### config.mk
export PLATFORM = ihp-sg13g2
export DESIGN_NAME = fetch_unit
export DESIGN_NICKNAME = d
export VERILOG_FILES = /design/src/rtl/fetch_unit.sv
export SDC_FILE = /design/constraint.sdc
export NUM_CORES = 1
export LEC_CHECK = 0
export BUFFER_PORTS_ARGS = -buffer_cell sg13g2_buf_2
export CAP_MARGIN = 20
export CORE_ASPECT_RATIO = 1.2
export CORE_MARGIN = 24
export CORE_UTILIZATION = 50
export CTS_CLUSTER_SIZE = 8
export DETAILED_ROUTE_END_ITERATION = 7
export PLACE_DENSITY_LB_ADDON = 0.25
export SKIP_LAST_GASP = 1
export SLEW_MARGIN = 10
export SYNTH_ARGS = -nofsm -noshare
export SYNTH_HDL_FRONTEND = slang
export SYNTH_SLANG_ARGS = --single-unit
### constraint.sdc
create_clock -name clk -period 1.7 [get_ports clk]
set_input_delay 0.255 -clock clk [delete_from_list [all_inputs] [get_ports clk]]
set_output_delay 0.255 -clock clk [all_outputs]
set_load 0.01 [all_outputs]
### src/rtl/fetch_unit.sv
`default_nettype none
// ============================================================================
// fetch_unit : PC owner, one-cycle imem latency absorber, 2-entry output FIFO
// Revision   : 1.0
// ============================================================================
module fetch_unit #(
    parameter logic [63:0] RESET_PC = 64'h0
) (
    input  logic        clk,
    input  logic        rst_n,
    output logic [63:0] imem_addr,
    input  logic [63:0] imem_data,
    input  logic        redirect_valid,
    input  logic [63:0] redirect_pc,
    output logic        out_valid,
    output logic [63:0] out_pc,
    output logic [31:0] out_instr,
    input  logic        out_ready
);

    logic [63:0] pc_q;
    logic [63:0] req_pc_q;
    logic        req_valid_q;
    logic [1:0]  occ;
    logic        rd_ptr;
    logic        wr_ptr;
    logic [63:0] fifo_pc    [2];
    logic [31:0] fifo_instr [2];

    logic        pop;
    logic        push;
    logic        issue;
    logic [2:0]  level;
    logic        unused_bits;

    assign imem_addr   = {2'b00, pc_q[63:2]};
    assign out_valid   = (occ != 2'd0);
    assign out_pc      = fifo_pc[rd_ptr];
    assign out_instr   = fifo_instr[rd_ptr];
    assign unused_bits = ^{imem_data[63:32], redirect_pc[1:0]};

    // A redirect kills both the pop and the arriving response.
    assign pop   = out_valid & out_ready & ~redirect_valid;
    assign push  = req_valid_q & ~redirect_valid;
    // Occupancy once the in-flight response lands; issuing only below 2
    // guarantees that response always has a free slot.
    assign level = {1'b0, occ} + {2'b00, req_valid_q} - {2'b00, pop};
    assign issue = ~redirect_valid & (level < 3'd2);

    always_ff @(posedge clk or negedge rst_n) begin
        if (!rst_n) begin
            pc_q        <= RESET_PC;
            req_pc_q    <= 64'h0;
            req_valid_q <= 1'b0;
            occ         <= 2'd0;
            rd_ptr      <= 1'b0;
            wr_ptr      <= 1'b0;
            for (int i = 0; i < 2; i++) begin
                fifo_pc[i]    <= 64'h0;
                fifo_instr[i] <= 32'h0;
            end
        end else if (redirect_valid) begin
            pc_q        <= {redirect_pc[63:2], 2'b00};
            req_valid_q <= 1'b0;
            occ         <= 2'd0;
            rd_ptr      <= 1'b0;
            wr_ptr      <= 1'b0;
        end else begin
            req_valid_q <= issue;
            if (issue) begin
                req_pc_q <= pc_q;
                pc_q     <= pc_q + 64'd4;
            end
            if (push) begin
                fifo_pc[wr_ptr]    <= req_pc_q;
                fifo_instr[wr_ptr] <= imem_data[31:0];
                wr_ptr             <= ~wr_ptr;
            end
            if (pop) begin
                rd_ptr <= ~rd_ptr;
            end
            occ <= occ + {1'b0, push} - {1'b0, pop};
        end
    end

endmodule
`default_nettype wire

### ihp-sg13g2_excerpts/config.mk
# From ihp-sg13g2/config.mk (excerpt)
# The design's config.mk overrides what is set with ?=.
export DONT_USE_CELLS += \
sg13g2_lgcp_1 \
sg13g2_sighold \
sg13g2_slgcp_1 \
sg13g2_dfrbp_2
export MIN_ROUTING_LAYER    ?= Metal2
export MAX_ROUTING_LAYER    ?= Metal5
### ihp-sg13g2_excerpts/tech.lef
# From ihp-sg13g2/lef/sg13g2_tech.lef (excerpt)
LAYER Metal1
  TYPE ROUTING ;
  DIRECTION HORIZONTAL ;
  PITCH 0.42 ;
  WIDTH 0.16 ;
END Metal1
LAYER Metal2
  TYPE ROUTING ;
  DIRECTION VERTICAL ;
  PITCH 0.48 ;
  WIDTH 0.20 ;
END Metal2
LAYER Metal3
  TYPE ROUTING ;
  DIRECTION HORIZONTAL ;
  PITCH 0.42 ;
  WIDTH 0.20 ;
END Metal3
LAYER Metal4
  TYPE ROUTING ;
  DIRECTION VERTICAL ;
  PITCH 0.48 ;
  WIDTH 0.20 ;
END Metal4
LAYER Metal5
  TYPE ROUTING ;
  DIRECTION HORIZONTAL ;
  PITCH 0.42 ;
  WIDTH 0.20 ;
END Metal5
# From ihp-sg13g2/lef/sg13g2_stdcell.lef (excerpt)
SITE CoreSite
  CLASS CORE ;
  SIZE 0.48 BY 3.78 ;
END CoreSite
### ihp-sg13g2_excerpts/setRC.tcl
# From ihp-sg13g2/setRC.tcl (excerpt)
# kohm/um and pF/um, for estimates until the routed wires are extracted.
set_layer_rc -layer Metal2 -resistance 2.53519E-03 -capacitance 1.69121E-04
set_layer_rc -layer Metal3 -resistance 1.54329E-03 -capacitance 1.82832E-04
set_layer_rc -layer Metal4 -resistance 6.31424E-04 -capacitance 1.66454E-04
set_layer_rc -layer Metal5 -resistance 6.84051E-04 -capacitance 8.57431E-05
set_wire_rc -signal -resistance 2.07259E-03 -capacitance 1.73072E-04
set_wire_rc -clock -resistance 2.48603E-03 -capacitance 1.44812E-04
### ihp-sg13g2_excerpts/cells.lib
/* An excerpt, not the whole library; the values are those that the flow read. It holds, for a
   selection of cell families, the type with the most instances after synthesis (run 1). It also
   covers part of the worst setup path after synthesis (run 1). Some of that path's arcs have their
   delay table, in full. Further tables are examples, with their first few index points only. Other
   cells, attributes and tables are omitted. */
/* ihp-sg13g2/lib/sg13g2_stdcell_typ_1p20V_25C.lib */
library (sg13g2_stdcell_typ_1p20V_25C) {
  delay_model : table_lookup;
  capacitive_load_unit (1,pf);
  leakage_power_unit : "1pW";
  time_unit : "1ns";
  voltage_unit : "1V";
  nom_temperature : 25;
  nom_voltage : 1.2;
  operating_conditions (sg13g2_stdcell_typ_1p20V_25C) {
    process : 1;
    temperature : 25;
    voltage : 1.2;
  }
  lu_table_template (TIMING_DELAY_7x7ds1) {
    variable_1 : input_net_transition;
    variable_2 : total_output_net_capacitance;
  }
  power_lut_template (passive_POWER_7x1ds1) {
    variable_1 : input_transition_time;
  }
  cell (sg13g2_buf_1) {
    area : 7.2576;
    cell_leakage_power : 110.317;
    pin (X) {
      direction : "output";
      function : "A";
      max_capacitance : 0.3;
    }
    pin (A) {
      direction : "input";
      capacitance : 0.00226339;
    }
  }
  cell (sg13g2_buf_8) {
    area : 23.5872;
    pin (X) {
      direction : "output";
      function : "A";
      max_capacitance : 2.4;
      timing () {
        related_pin : "A";
        timing_sense : positive_unate;
        timing_type : combinational;
        cell_fall (TIMING_DELAY_7x7ds1) {
          index_1 ("0.0186, 0.0966, 0.174, 0.3294, 0.6408, 1.263, 2.5074");
          index_2 ("0.001, 0.1872, 0.312, 0.5184, 0.864, 1.44, 2.4");
          values ( \
            "0.0630408, 0.128584, 0.164302, 0.222447, 0.319423, 0.480942, 0.749679", \
            "0.100198, 0.166951, 0.202729, 0.260967, 0.357986, 0.519298, 0.787991", \
            "0.124937, 0.193854, 0.229647, 0.287936, 0.384826, 0.546217, 0.814808", \
            "0.160674, 0.234479, 0.270332, 0.328381, 0.425315, 0.58644, 0.855168", \
            "0.209615, 0.292884, 0.329405, 0.386781, 0.483137, 0.643491, 0.912004", \
            "0.270826, 0.368124, 0.405768, 0.465241, 0.5607, 0.720198, 0.98756", \
            "0.347584, 0.465706, 0.509064, 0.569767, 0.666411, 0.82741, 1.09411" \
          );
        }
      }
    }
    pin (A) {
      direction : "input";
      capacitance : 0.00856578;
    }
  }
  cell (sg13g2_dfrbpq_1) {
    area : 48.9888;
    cell_leakage_power : 510.516;
    pin (Q) {
      direction : "output";
      function : "IQ";
      max_capacitance : 0.3;
    }
    pin (CLK) {
      direction : "input";
      capacitance : 0.00276968;
      internal_power () {
        rise_power (passive_POWER_7x1ds1) {
          index_1 ("0.0186, 0.0966");
          values ( \
            "0.0110468, 0.0106605" \
          );
        }
      }
    }
    pin (D) {
      direction : "input";
      capacitance : 0.00141962;
    }
    pin (RESET_B) {
      direction : "input";
      capacitance : 0.00508666;
    }
    ff (IQ,IQN) {
      clear : "RESET_B'";
      clocked_on : "CLK";
      next_state : "D";
    }
  }
  cell (sg13g2_mux2_1) {
    area : 18.144;
    cell_leakage_power : 246.339;
    pin (X) {
      direction : "output";
      function : "(!S*A0)+(S*A1)";
      max_capacitance : 0.3;
      timing () {
        related_pin : "A1";
        timing_sense : positive_unate;
        timing_type : combinational;
        cell_rise (TIMING_DELAY_7x7ds1) {
          index_1 ("0.0186, 0.0966, 0.174, 0.3294, 0.6408, 1.263, 2.5074");
          index_2 ("0.001, 0.0234, 0.039, 0.0648, 0.108, 0.18, 0.3");
          values ( \
            "0.0739772, 0.147182, 0.190821, 0.262339, 0.381917, 0.58114, 0.91278", \
            "0.10688, 0.181721, 0.225516, 0.297168, 0.416751, 0.61599, 0.948034", \
            "0.128941, 0.206308, 0.25024, 0.32202, 0.441679, 0.640791, 0.972701", \
            "0.160148, 0.242939, 0.28699, 0.358847, 0.478802, 0.678058, 1.00997", \
            "0.203497, 0.297555, 0.341776, 0.413615, 0.533619, 0.732956, 1.0646", \
            "0.258935, 0.371554, 0.417337, 0.490087, 0.608886, 0.808814, 1.13903", \
            "0.327581, 0.465905, 0.518083, 0.59248, 0.712915, 0.912528, 1.24421" \
          );
        }
      }
    }
    pin (A0) {
      direction : "input";
      capacitance : 0.00278055;
    }
    pin (A1) {
      direction : "input";
      capacitance : 0.00288461;
    }
    pin (S) {
      direction : "input";
      capacitance : 0.00505031;
    }
  }
  cell (sg13g2_nand2_1) {
    area : 7.2576;
    cell_leakage_power : 81.2456;
    pin (Y) {
      direction : "output";
      function : "!(A*B)";
      max_capacitance : 0.3;
    }
    pin (A) {
      direction : "input";
      capacitance : 0.00288593;
    }
    pin (B) {
      direction : "input";
      capacitance : 0.00297812;
    }
  }
  cell (sg13g2_o21ai_1) {
    area : 9.072;
    cell_leakage_power : 126.64;
    pin (Y) {
      direction : "output";
      function : "!((A1+A2)*B1)";
      max_capacitance : 0.3;
    }
    pin (A1) {
      direction : "input";
      capacitance : 0.00337155;
    }
    pin (A2) {
      direction : "input";
      capacitance : 0.0033406;
    }
    pin (B1) {
      direction : "input";
      capacitance : 0.00320963;
    }
  }
}
After elaboration in Yosys (flattened, before gate mapping)
Index checks and enable logic that the tools add are counted.
{ "totals": {"regBits": 325, "latch_bits": 0, "ram_bits": 0, "romBits": 0, "inputBits": 132, "out_inout_bits": 161, "word_cells": 55, "memories": 0} }
{ "classes": {"add_sub_neg": 5, "multipliers": 0, "div": 0, "n_lt_le_gt_ge": 4, "n_eq_ne": 0, "shift": 0, "muxes": 20, "bitwise": 9, "n_reduce_logical": 7} }
{ "ops": {"columns": ["operator", "n"], "rows": [
  ["64-bit 2-to-1 mux", 6],
  ["128-bit bitwise mux", 1],
  ["32-bit 2-to-1 mux", 4],
  ["64-bit by 3-bit adder with 64-bit output, second input constant", 1],
  ["64-bit bitwise mux", 1],
  ["64-bit demux with 1-bit select", 1],
  ["32-bit demux with 1-bit select", 1],
  ["2-bit nonzero test", 4],
  ["1-bit 2-to-1 mux", 5],
  ["1-bit bitwise AND", 4],
  ["2-bit greater-or-equal comparator, second input constant", 2],
  ["1-bit NOT with 2-bit output", 2],
  ["2-bit AND reduction", 2],
  ["2-bit by 1-bit adder with 3-bit output", 1],
  ["3-bit by 2-bit < comparator with 1-bit output, second input constant", 1],
  ["1-bit NOT", 3],
  ["3-bit by 1-bit subtractor with 3-bit output", 1],
  ["2-bit by 1-bit adder with 2-bit output", 1],
  ["2-bit by 1-bit < comparator with 1-bit output, second input constant", 1],
  ["2-bit 2-to-1 mux", 1],
  ["2-bit by 1-bit subtractor with 2-bit output", 1],
  ["1-bit logical AND", 1]
]} }

Logic depth before layout (Yosys ltp)
Gate-level depths: netlist (run 1).
{ "depth": {"word_depth": 8, "mapped_depth": 10, "depth_no_buf": 7} }

Worst setup path before layout (run 1)
Ideal clock, no wire load.
{ "synth_timing": {"path_kind": "register -> register", "start": "register pc_q[17]", "end": "register pc_q[56]", "setup_time_ns": 0.118, "arrival_ns": 1.272, "required_time_ns": 1.582, "path_slack_ns": 0.310, "stages_incl_launch_ff": 11, "path_buffers": 4, "synth_period_minus_slack_ns": 1.390, "path_cell_list": "dfrbpq_1 buf_4 nand4_1 buf_2 nor3_2 nand4_1 buf_2 buf_8 nor3_1 xor2_1 mux2_1"} }
{ "synth_via": {"elab_chain_cells": 3} }
{ "synth_lines": {"columns": ["item", "line_no", "text"], "rows": [
  ["start: declaration", "21", "logic [63:0] pc_q;"],
  ["start signal: assignment", "63", "pc_q <= {redirect_pc[63:2], 2'b00};"],
  ["start signal: assignment", "72", "pc_q <= pc_q + 64'd4;"],
  ["64-bit by 3-bit adder with 64-bit output", "72", null],
  ["64-bit 2-to-1 mux", "70", "if (issue) begin"],
  ["64-bit 2-to-1 mux", "62", "end else if (redirect_valid) begin"]
]} }
Every way passes these cells. The select of a mux whose other input is x is not followed.
A chain may end at the register's enable or synchronous reset.

Final worst setup path (run 1)
{ "layout_timing": {"start": "register pc_q[13]", "end": "register pc_q[27]"} }
Same word-level chain as after synthesis.

Cells and area after synthesis (run 1), for the excerpt's cell types
{ "synth_cell_usage": {"columns": ["lib_cell", "n", "area_um2"], "rows": [
  ["mux2_1", 332, 6023.8],
  ["dfrbpq_1", 317, 15529.4],
  ["nand2_1", 93, 675.0],
  ["o21ai_1", 71, 644.1],
  ["buf_1", 58, 420.9],
  ["buf_8", 4, 94.3],
  ["other types (25)", 237, 2692.4],
  ["total", 1112, 26080.0]
]} }

Cell delays on the worst setup path before layout (run 1)
Ideal clock, no wire load.
{ "synth_path_start": {"path_kind": "register -> register", "launch_clock_arrival_ns": 0.0000} }
{ "synth_path_arcs": {"columns": ["lib_cell", "pins", "edge_in_out", "input_transition_ns", "output_load_pF", "cell_delay_ns"], "rows": [
  ["dfrbpq_1", "CLK->Q", "rise->rise", 0.0000, 0.0139, 0.1847],
  ["buf_4", "A->X", "rise->rise", 0.0665, 0.0202, 0.1123],
  ["nand4_1", "D->Y", "rise->fall", 0.0392, 0.0026, 0.1023],
  ["buf_2", "A->X", "fall->fall", 0.0782, 0.0173, 0.1110],
  ["nor3_2", "B->Y", "fall->rise", 0.0409, 0.0086, 0.1057],
  ["nand4_1", "D->Y", "rise->fall", 0.0949, 0.0026, 0.1210],
  ["buf_2", "A->X", "fall->fall", 0.0891, 0.0176, 0.1166],
  ["buf_8", "A->X", "fall->fall", 0.0416, 0.0490, 0.0910],
  ["nor3_1", "B->Y", "fall->rise", 0.0344, 0.0052, 0.1140],
  ["xor2_1", "B->X", "rise->rise", 0.1083, 0.0029, 0.1206],
  ["mux2_1", "A1->X", "rise->rise", 0.0587, 0.0014, 0.0923]
]} }
{ "synth_capture": {"arrival_ns": 1.2716, "required_time_ns": 1.5819, "path_slack_ns": 0.3103} }

==> impl_metrics.tcl, run 1 <==
set metrics [dict create \
    outcome "complete, no violations" \
    crit_fanout 7 \
    syn_inst 1112 \
    route.metal3.wl_um 25800 \
    power.share.sequential_pct 58.8 \
    ys.flop_type "dfrbpq_1" \
    drv_slew 0 \
    slew_headroom_pct 87.9 \
    crit_type "register to register" \
    drc 0 \
    synth_top_area_share_pct 59.5 \
    finalSetupTns_ns 0 \
    path_buf_inv 3 \
    power_w 0.0233 \
    fillers 2437 \
    start_util_pct 51.0 \
    wl_metal4_um 920 \
    vdd_drop_max_mv 10.1 \
    ctsRootBufferMaster "buf_8" \
    setup_slack_ns 0.141 \
    drt_iter0_drc 486 \
    grt_overflow 0 \
    vias 9581 \
    critPathMaxStageDelay_ns 0.23 \
    num_rows 65 \
    synth.area.top_cells "dfrbpq_1 (60%), mux2_1 (23%), nand2_1 (2.6%), o21ai_1 (2.5%), xnor2_1 (1.9%)" \
    place_ws_ns 0.0697 \
    antenna_found_initial 0 \
    gp_congestion 0.558 \
    cp_top_family "simple AND/OR/NAND/NOR gates" \
    first_global_vias 10600 \
    core_area_um2 51200 \
    cts.repair.resized 0 \
    routedWlPerCell_um 34.9 \
    clock_path_buffers 3 \
    p_comb_share_pct 15.7 \
    power.density_nw_per_um2 740 \
    fin_area_um2 31400 \
    drv_fanout 0 \
    period_needed_ns 1.56 \
    yosysUniqueCellTypes 31 \
    hold_class "input port to register" \
    fmax_mhz 641 \
    tightest_slew_ns 0.302 \
    synth-seq-area-share_pct 59.5 \
    p_leak_nw 1480 \
    grt_pass1_wl_um 80300 \
    dp_hpwl_um 42600 \
    antennaDiodeCount 0 \
    port-buffer-count 254 \
    n_tap_cell 0 \
    synth_common_cells "mux2_1 (332), dfrbpq_1 (317), nand2_1 (93), o21ai_1 (71), buf_1 (58)" \
    cp_cell_sequence "nand3_1 > nor3_2 > buf_2 > nand4_1 > buf_4 > buf_1 > nor4_2 > xor2_1 > mux2_1" \
    die_w_um 256 \
    via_per_inst 6.21 \
    p_sw_share_pct 18.8 \
    first_pass_iters 4 \
    synth_seq_cells 317 \
    yosysTopAreaCell "dfrbpq_1" \
    clk_latency_ns 0.30 \
    die_y_um 298 \
    drive_above_1_share_pct 23.4 \
    drt-metal2-wl_um 27000 \
    clkPwrFrac_pct 25.5 \
    post-route-period-util_pct 91.7 \
    grtUsageTotal_pct 9.17 \
    syn_area_um2 26100 \
    die_area_um2 76500 \
    ant_nets 0 \
    worst_ep_arrival_time_ns 1.75 \
    cts_tree "built" \
    final_nets 1675 \
    htreeDepth 3 \
    maxCapViolCount 0 \
    synth_most_common_cell "mux2_1" \
    num_io_pins 293 \
    rsz0062_at_grt "no" \
    cp_slowest_cell "dfrbpq_1" \
    p_sw_w 0.00436 \
    startpoint_type "register" \
    fin_worst_skew_ns 0.00725 \
    setup_violations 0 \
    required_ns 1.89 \
    numCtsBuffers 49 \
    clk_pin_slew_ns 0.03 \
    p_int_w 0.0189 \
    cp-end-kind "register" \
    area_delta_synth_final_pct 20.5 \
    cts.sinks 317 \
    grt_max_degree 9 \
    synth.avg_cell_area_um2 23.5 \
    hold_viol 0 \
    yosys_warnings 1 \
    dpl_cell_area_um2 29300 \
    finalWirelength_um 53800 \
]
## per-layer routing
| metal | vias to the layer above | GRT usage (%) | part of all wire, % |
|---|---|---|---|
| Metal4 | 2 | 0.107 | 1.7 |
| Metal2 | 4425 | 21.3 | 50 |
| Metal3 | 91 | 15.7 | 48 |
| Metal5 | - | 0 | 0.0019 |
| Metal1 | 5063 | - | - |
## registers in the layout, summed over array words and instances, names as in the netlist
signal       cells
wr_ptr           1
req_valid_q      1
fifo_pc        124
fifo_instr      64
pc_q            62
rd_ptr           1
occ              2
req_pc_q        62
## cells in the final DEF, fill, tap and decap left out, drive strengths merged, types with 4 or more instances in the layout
cell,synthesis,routed
nor4,23,23
xor2,19,19
nor2b,7,7
tielo,1,4
nand4,17,17
nor2,14,14
a22oi,5,5
o21ai,71,71
xnor2,34,34
mux2,332,332
or2,6,6
inv,21,21
buf,80,507
nor3,21,21
nand2,94,94
a21oi,4,4
nand3,24,24
or4,4,4
dfrbpq,317,317
and4,4,4
## timing repair
| item | in CTS | in global routing |
|---|---|---|
| setup buffers | 0 | 3 |
| hold endpoints to repair | 0 | 0 |
| setup endpoints to repair | 0 | 13 |
| hold buffers | 0 | 0 |
## worst reg2reg max path, stage delays in order (launching register included)
cell and delay (ns):
dfrbpq_1 0.23, nand3_1 0.20, nor3_2 0.11, buf_2 0.13
nand4_1 0.12, buf_4 0.13, buf_1 0.14, nor4_2 0.16
xor2_1 0.14, mux2_1 0.10
## final cells by class
class | count | area (um2) | share of cell area (%)
Timing Repair Buffer | 457 | 3980 | 12.7
Multi-Input combinational cell | 693 | 9720 | 30.9
Inverter | 21 | 114 | 0.364
Sequential cell | 317 | 15500 | 49.4
Clock buffer | 50 | 2050 | 6.52
Tie cell | 4 | 29.0 | 0.0924
## cells by family after synthesis
kind of cell,Yosys count,synth area share [%]
XOR/XNOR,53,2.95
other,1,0.0278
flip-flops,317,59.5
buffers and inverters,101,3.14
AO/OA/AOI/OAI,82,2.91
multiplexers,332,23.1
AND/OR/NAND/NOR,226,8.32
## power groups by stage
stage          logic [W]  clock network (W)  registers, W
6_report         0.00364            0.00593        0.0137
3_5_place_dp     0.00369                  0        0.0138
5_1_grt          0.00400            0.00623        0.0139
4_1_cts          0.00372            0.00597        0.0137
2_1_floorplan    0.00222                  0        0.0135
3_3_place_gp     0.00363                  0        0.0137
## metrics by stage
| stage | hold WS [ns] | cells | utilization, % |
|---|---|---|---|
| 4_1_cts | 0.0858 | 1539 | 61.3 |
| 3_3_place_gp | 0.285 | 1489 | 57.3 |
| 2_1_floorplan | 0.272 | 1115 | - |
| 3_5_place_dp | 0.290 | 1489 | 57.3 |
| 6_report | 0.114 | 1542 | 61.4 |
| 5_1_grt | 0.0832 | 1542 | 61.4 |
## worst paths after layout
check,startpoint,endpoint,slack (ns),cells past startpoint
worst max-delay path,pc_q[13],pc_q[27],0.14,9
worst min-delay path,redirect_pc[50],pc_q[50],0.11,3
worst max register to register,pc_q[13],pc_q[27],0.14,9
worst min register to register,req_pc_q[14],req_pc_q[14],0.30,2
max in group asynchronous,rst_n,fifo_pc[126],0.88,4
min in group asynchronous,rst_n,fifo_instr[43],0.46,2
Note: power is estimated with default switching activity, not from simulation.
==> run 2, diff against run 1 <==
Settings changed: ABC_AREA from default to 1, GPL_TIMING_DRIVEN from default to 0.
==> run 2 against run 1 <==
  * The flow now finishes with violations (negative setup slack)
  * Flip-flop and latch count stayed put
  * Area after synthesis up 1.7%
  * Power up 7.0%
  * Fmax fell by 36%
  * Final cell count rose by 34%
  * Critical path depth up 12
  * Global-route usage rose by 2.3 points
==> impl_metrics.tcl, run 2 <==
set metrics [dict create \
    clk_pin_slew_ns 0.03 \
    dp.cells 1937 \
    htreeDepth 3 \
    tightest_slew_ns 0.331 \
    syn_inst 1540 \
    cp-end-kind "register" \
    first_pass_iters 5 \
    fillers 2599 \
    clk_latency_ns 0.31 \
    drt_iter0_drc 851 \
    post-route-period-util_pct 144 \
    required_ns 1.88 \
    final_cells 2066 \
    ff2ff_setup_slack_ns -0.74 \
    final_common_cell "dfrbpq_1" \
    hold_class "input port to register" \
    numCtsBuffers 49 \
    outcome "complete, but fails checks" \
    antenna_found_initial 0 \
    holdBufCountCts 0 \
    grtUsageTotal_pct 11.5 \
    syn_area_um2 26500 \
    synth_common_cells "dfrbpq_1 (317), nand2_1 (306), o21ai_1 (289), inv_1 (161), buf_1 (96)" \
    grt_pass1_wl_um 101000 \
    drv_fanout 0 \
    drc 0 \
    grt_overflow 0 \
    area_delta_synth_final_pct 25.3 \
    vdd_drop_max_mv 12.3 \
    routedWlPerCell_um 33.4 \
    synth-seq-area-share_pct 58.6 \
    num_io_pins 293 \
    cts_tree "built" \
    vias 13000 \
    yosysUniqueCellTypes 30 \
    via_per_inst 6.27 \
    regMostFlops "fifo_pc" \
    startpoint_type "register" \
    reg_top3 "fifo_pc x124, fifo_instr x64" \
    hp-start "imem_data[28]" \
    worst_ep_arrival_time_ns 2.62 \
    n_tap_cell 0 \
    die_w_um 258 \
    r2r-end "pc_q[62]" \
    final_core_util_pct 63.5 \
    largest_reg_flops 124 \
    violations "negative setup slack" \
    cts.sinks 317 \
    num_rows 66 \
    slew_headroom_pct 86.8 \
    dp_hpwl_um 53400 \
    period_needed_ns 2.44 \
    drv_slew 0 \
    setup_slack_ns -0.740 \
    clock_path_buffers 3 \
    regArea_um2 15500 \
    crit_type "register to register" \
    ctsRootBufferMaster "buf_8" \
    fmax_mhz 410 \
    gp_congestion 0.543 \
    core_area_um2 52300 \
    port-buffer-count 253 \
    synth_most_common_cell "dfrbpq_1" \
    grt_max_degree 9 \
    yosysTopAreaCell "dfrbpq_1" \
    yosys_warnings 1 \
    die_area_um2 77500 \
    min_to "fifo_instr[60]" \
    antennaDiodeCount 0 \
    final_nets 2199 \
    synth_seq_cells 317 \
    die_y_um 300 \
    first_global_vias 13300 \
    rsz0062_at_grt "yes" \
    ant_nets 0 \
    hold_viol 0 \
    p_leak_nw 1430 \
    synth.avg_cell_area_um2 17.2 \
    r2r_start "pc_q[2]" \
    crit_fanout 4 \
    finalWirelength_um 69000 \
    multiInputGateArea_um2 9510 \
    ys.flop_type "dfrbpq_1" \
    reg2reg_depth 21 \
    synth.area.top_cells "dfrbpq_1 (59%), o21ai_1 (9.9%), nand2_1 (8.4%), mux2_1 (6.4%), inv_1 (3.3%)" \
    maxCapViolCount 0 \
    drive_above_1_share_pct 21.8 \
    start_util_pct 50.7 \
    power.density_nw_per_um2 749 \
    synth_top_area_share_pct 58.6 \
    mostFrequentLayoutCells "dfrbpq_1 (310), nand2_1 (300), buf_2 (300), o21ai_1 (289), buf_1 (236)" \
    fin_worst_skew_ns 0.0133 \
    setup_violations 36 \
    hold_path_depth 3 \
]
-- run 2: cell count changes after synthesis, sizes merged, moves of 26 or more --
| cell | change |
|---|---|
| nand2 | +217 |
| a21oi | +26 |
| o21ai | +218 |
| a22oi | +45 |
| inv | +143 |
| nor2 | +34 |
| mux2 | -238 |
-- run 2: cell type report --
| cell class | count | share of cell area, % |
|---|---|---|
| Clock buffer | 50 | 6.17 |
| Sequential cell | 317 | 46.8 |
| Timing Repair Buffer | 476 | 13.1 |
| Inverter | 164 | 2.80 |
| Buffer | 96 | 2.40 |
| Multi-Input combinational cell | 959 | 28.6 |
| Tie cell | 4 | 0.0874 |
-- run 2: cell families (layout without fill, tap and decap cells) --
family                    count (synthesis)  after routing  synth area share, %
AOI/OAI and AO/OA                       373            373                 13.2
DFF                                     317            317                 58.6
other                                     1              4               0.0274
muxes                                    94             94                 6.43
and+or+nand+nor                         455            455                 13.5
buffers and inverters                   263            786                 6.28
xor gates and xnor gates                 37             37                 2.03
-- run 2: metrics by stage --
step / hold slack (ns) / worst slack (ns) / TNS, ns / cell area, um2 / total power, W
6_report: 0.136 / -0.740 / -17.78 / 33200 / 0.0249
4_1_cts: 0.105 / -0.837 / -19.71 / 33000 / 0.0249
3_3_place_gp: 0.277 / -2.67 / -841.43 / 28900 / 0.0186
2_1_floorplan: 0.268 / -0.561 / -9.03 / 26600 / 0.0166
3_5_place_dp: 0.281 / -1.38 / -106.23 / 29900 / 0.0188
5_1_grt: 0.0937 / -0.962 / -25.02 / 33200 / 0.0258
-- run 2: critical path: stages, from the launching register on --
cell and delay [ns]:
dfrbpq_2 0.19, nand2_2 0.06, nor3_2 0.12, nand4_1 0.13
buf_4 0.12, nor2_2 0.07, nand2_2 0.07, nor2b_2 0.07
buf_8 0.09, nand3_1 0.07, buf_4 0.10, nor3_2 0.09
nand4_1 0.12, buf_2 0.13, buf_8 0.08, nor2b_2 0.05
nand3_1 0.17, nor3_2 0.14, and2_2 0.15, nand3_1 0.09
xnor2_1 0.12, o21ai_1 0.08
-- run 2: layer usage --
layer	routed length (um)	global-route usage, %
Metal5	22	0
Metal2	35300	28.7
Metal3	29800	17.4
Metal4	3860	1.05
-- run 2: timing repair --
item,CTS,global route
pin swaps,37,31
setup endpoints to repair,297,227
hold endpoints to repair,0,0
setup buffers,91,29
gates resized for setup,84,67
-- run 2: how the worst max path moves through the flow --
stage,from,end,slack [ns],cells past startpoint
after floorplan,pc_q[3],pc_q[47],-0.56,20
after global placement,rst_n,req_pc_q[21],-2.67,1
after detailed placement,pc_q[3],pc_q[59],-1.38,17
after CTS,pc_q[2],pc_q[61],-0.84,18
after global routing,pc_q[2],pc_q[61],-0.96,20
final,pc_q[2],pc_q[62],-0.74,21
-- run 2: power breakdown --
group          switching [W]  internal, W
clock                0.00213      0.00384
combinational        0.00262      0.00209
sequential          0.000894       0.0133
total                0.00564       0.0192
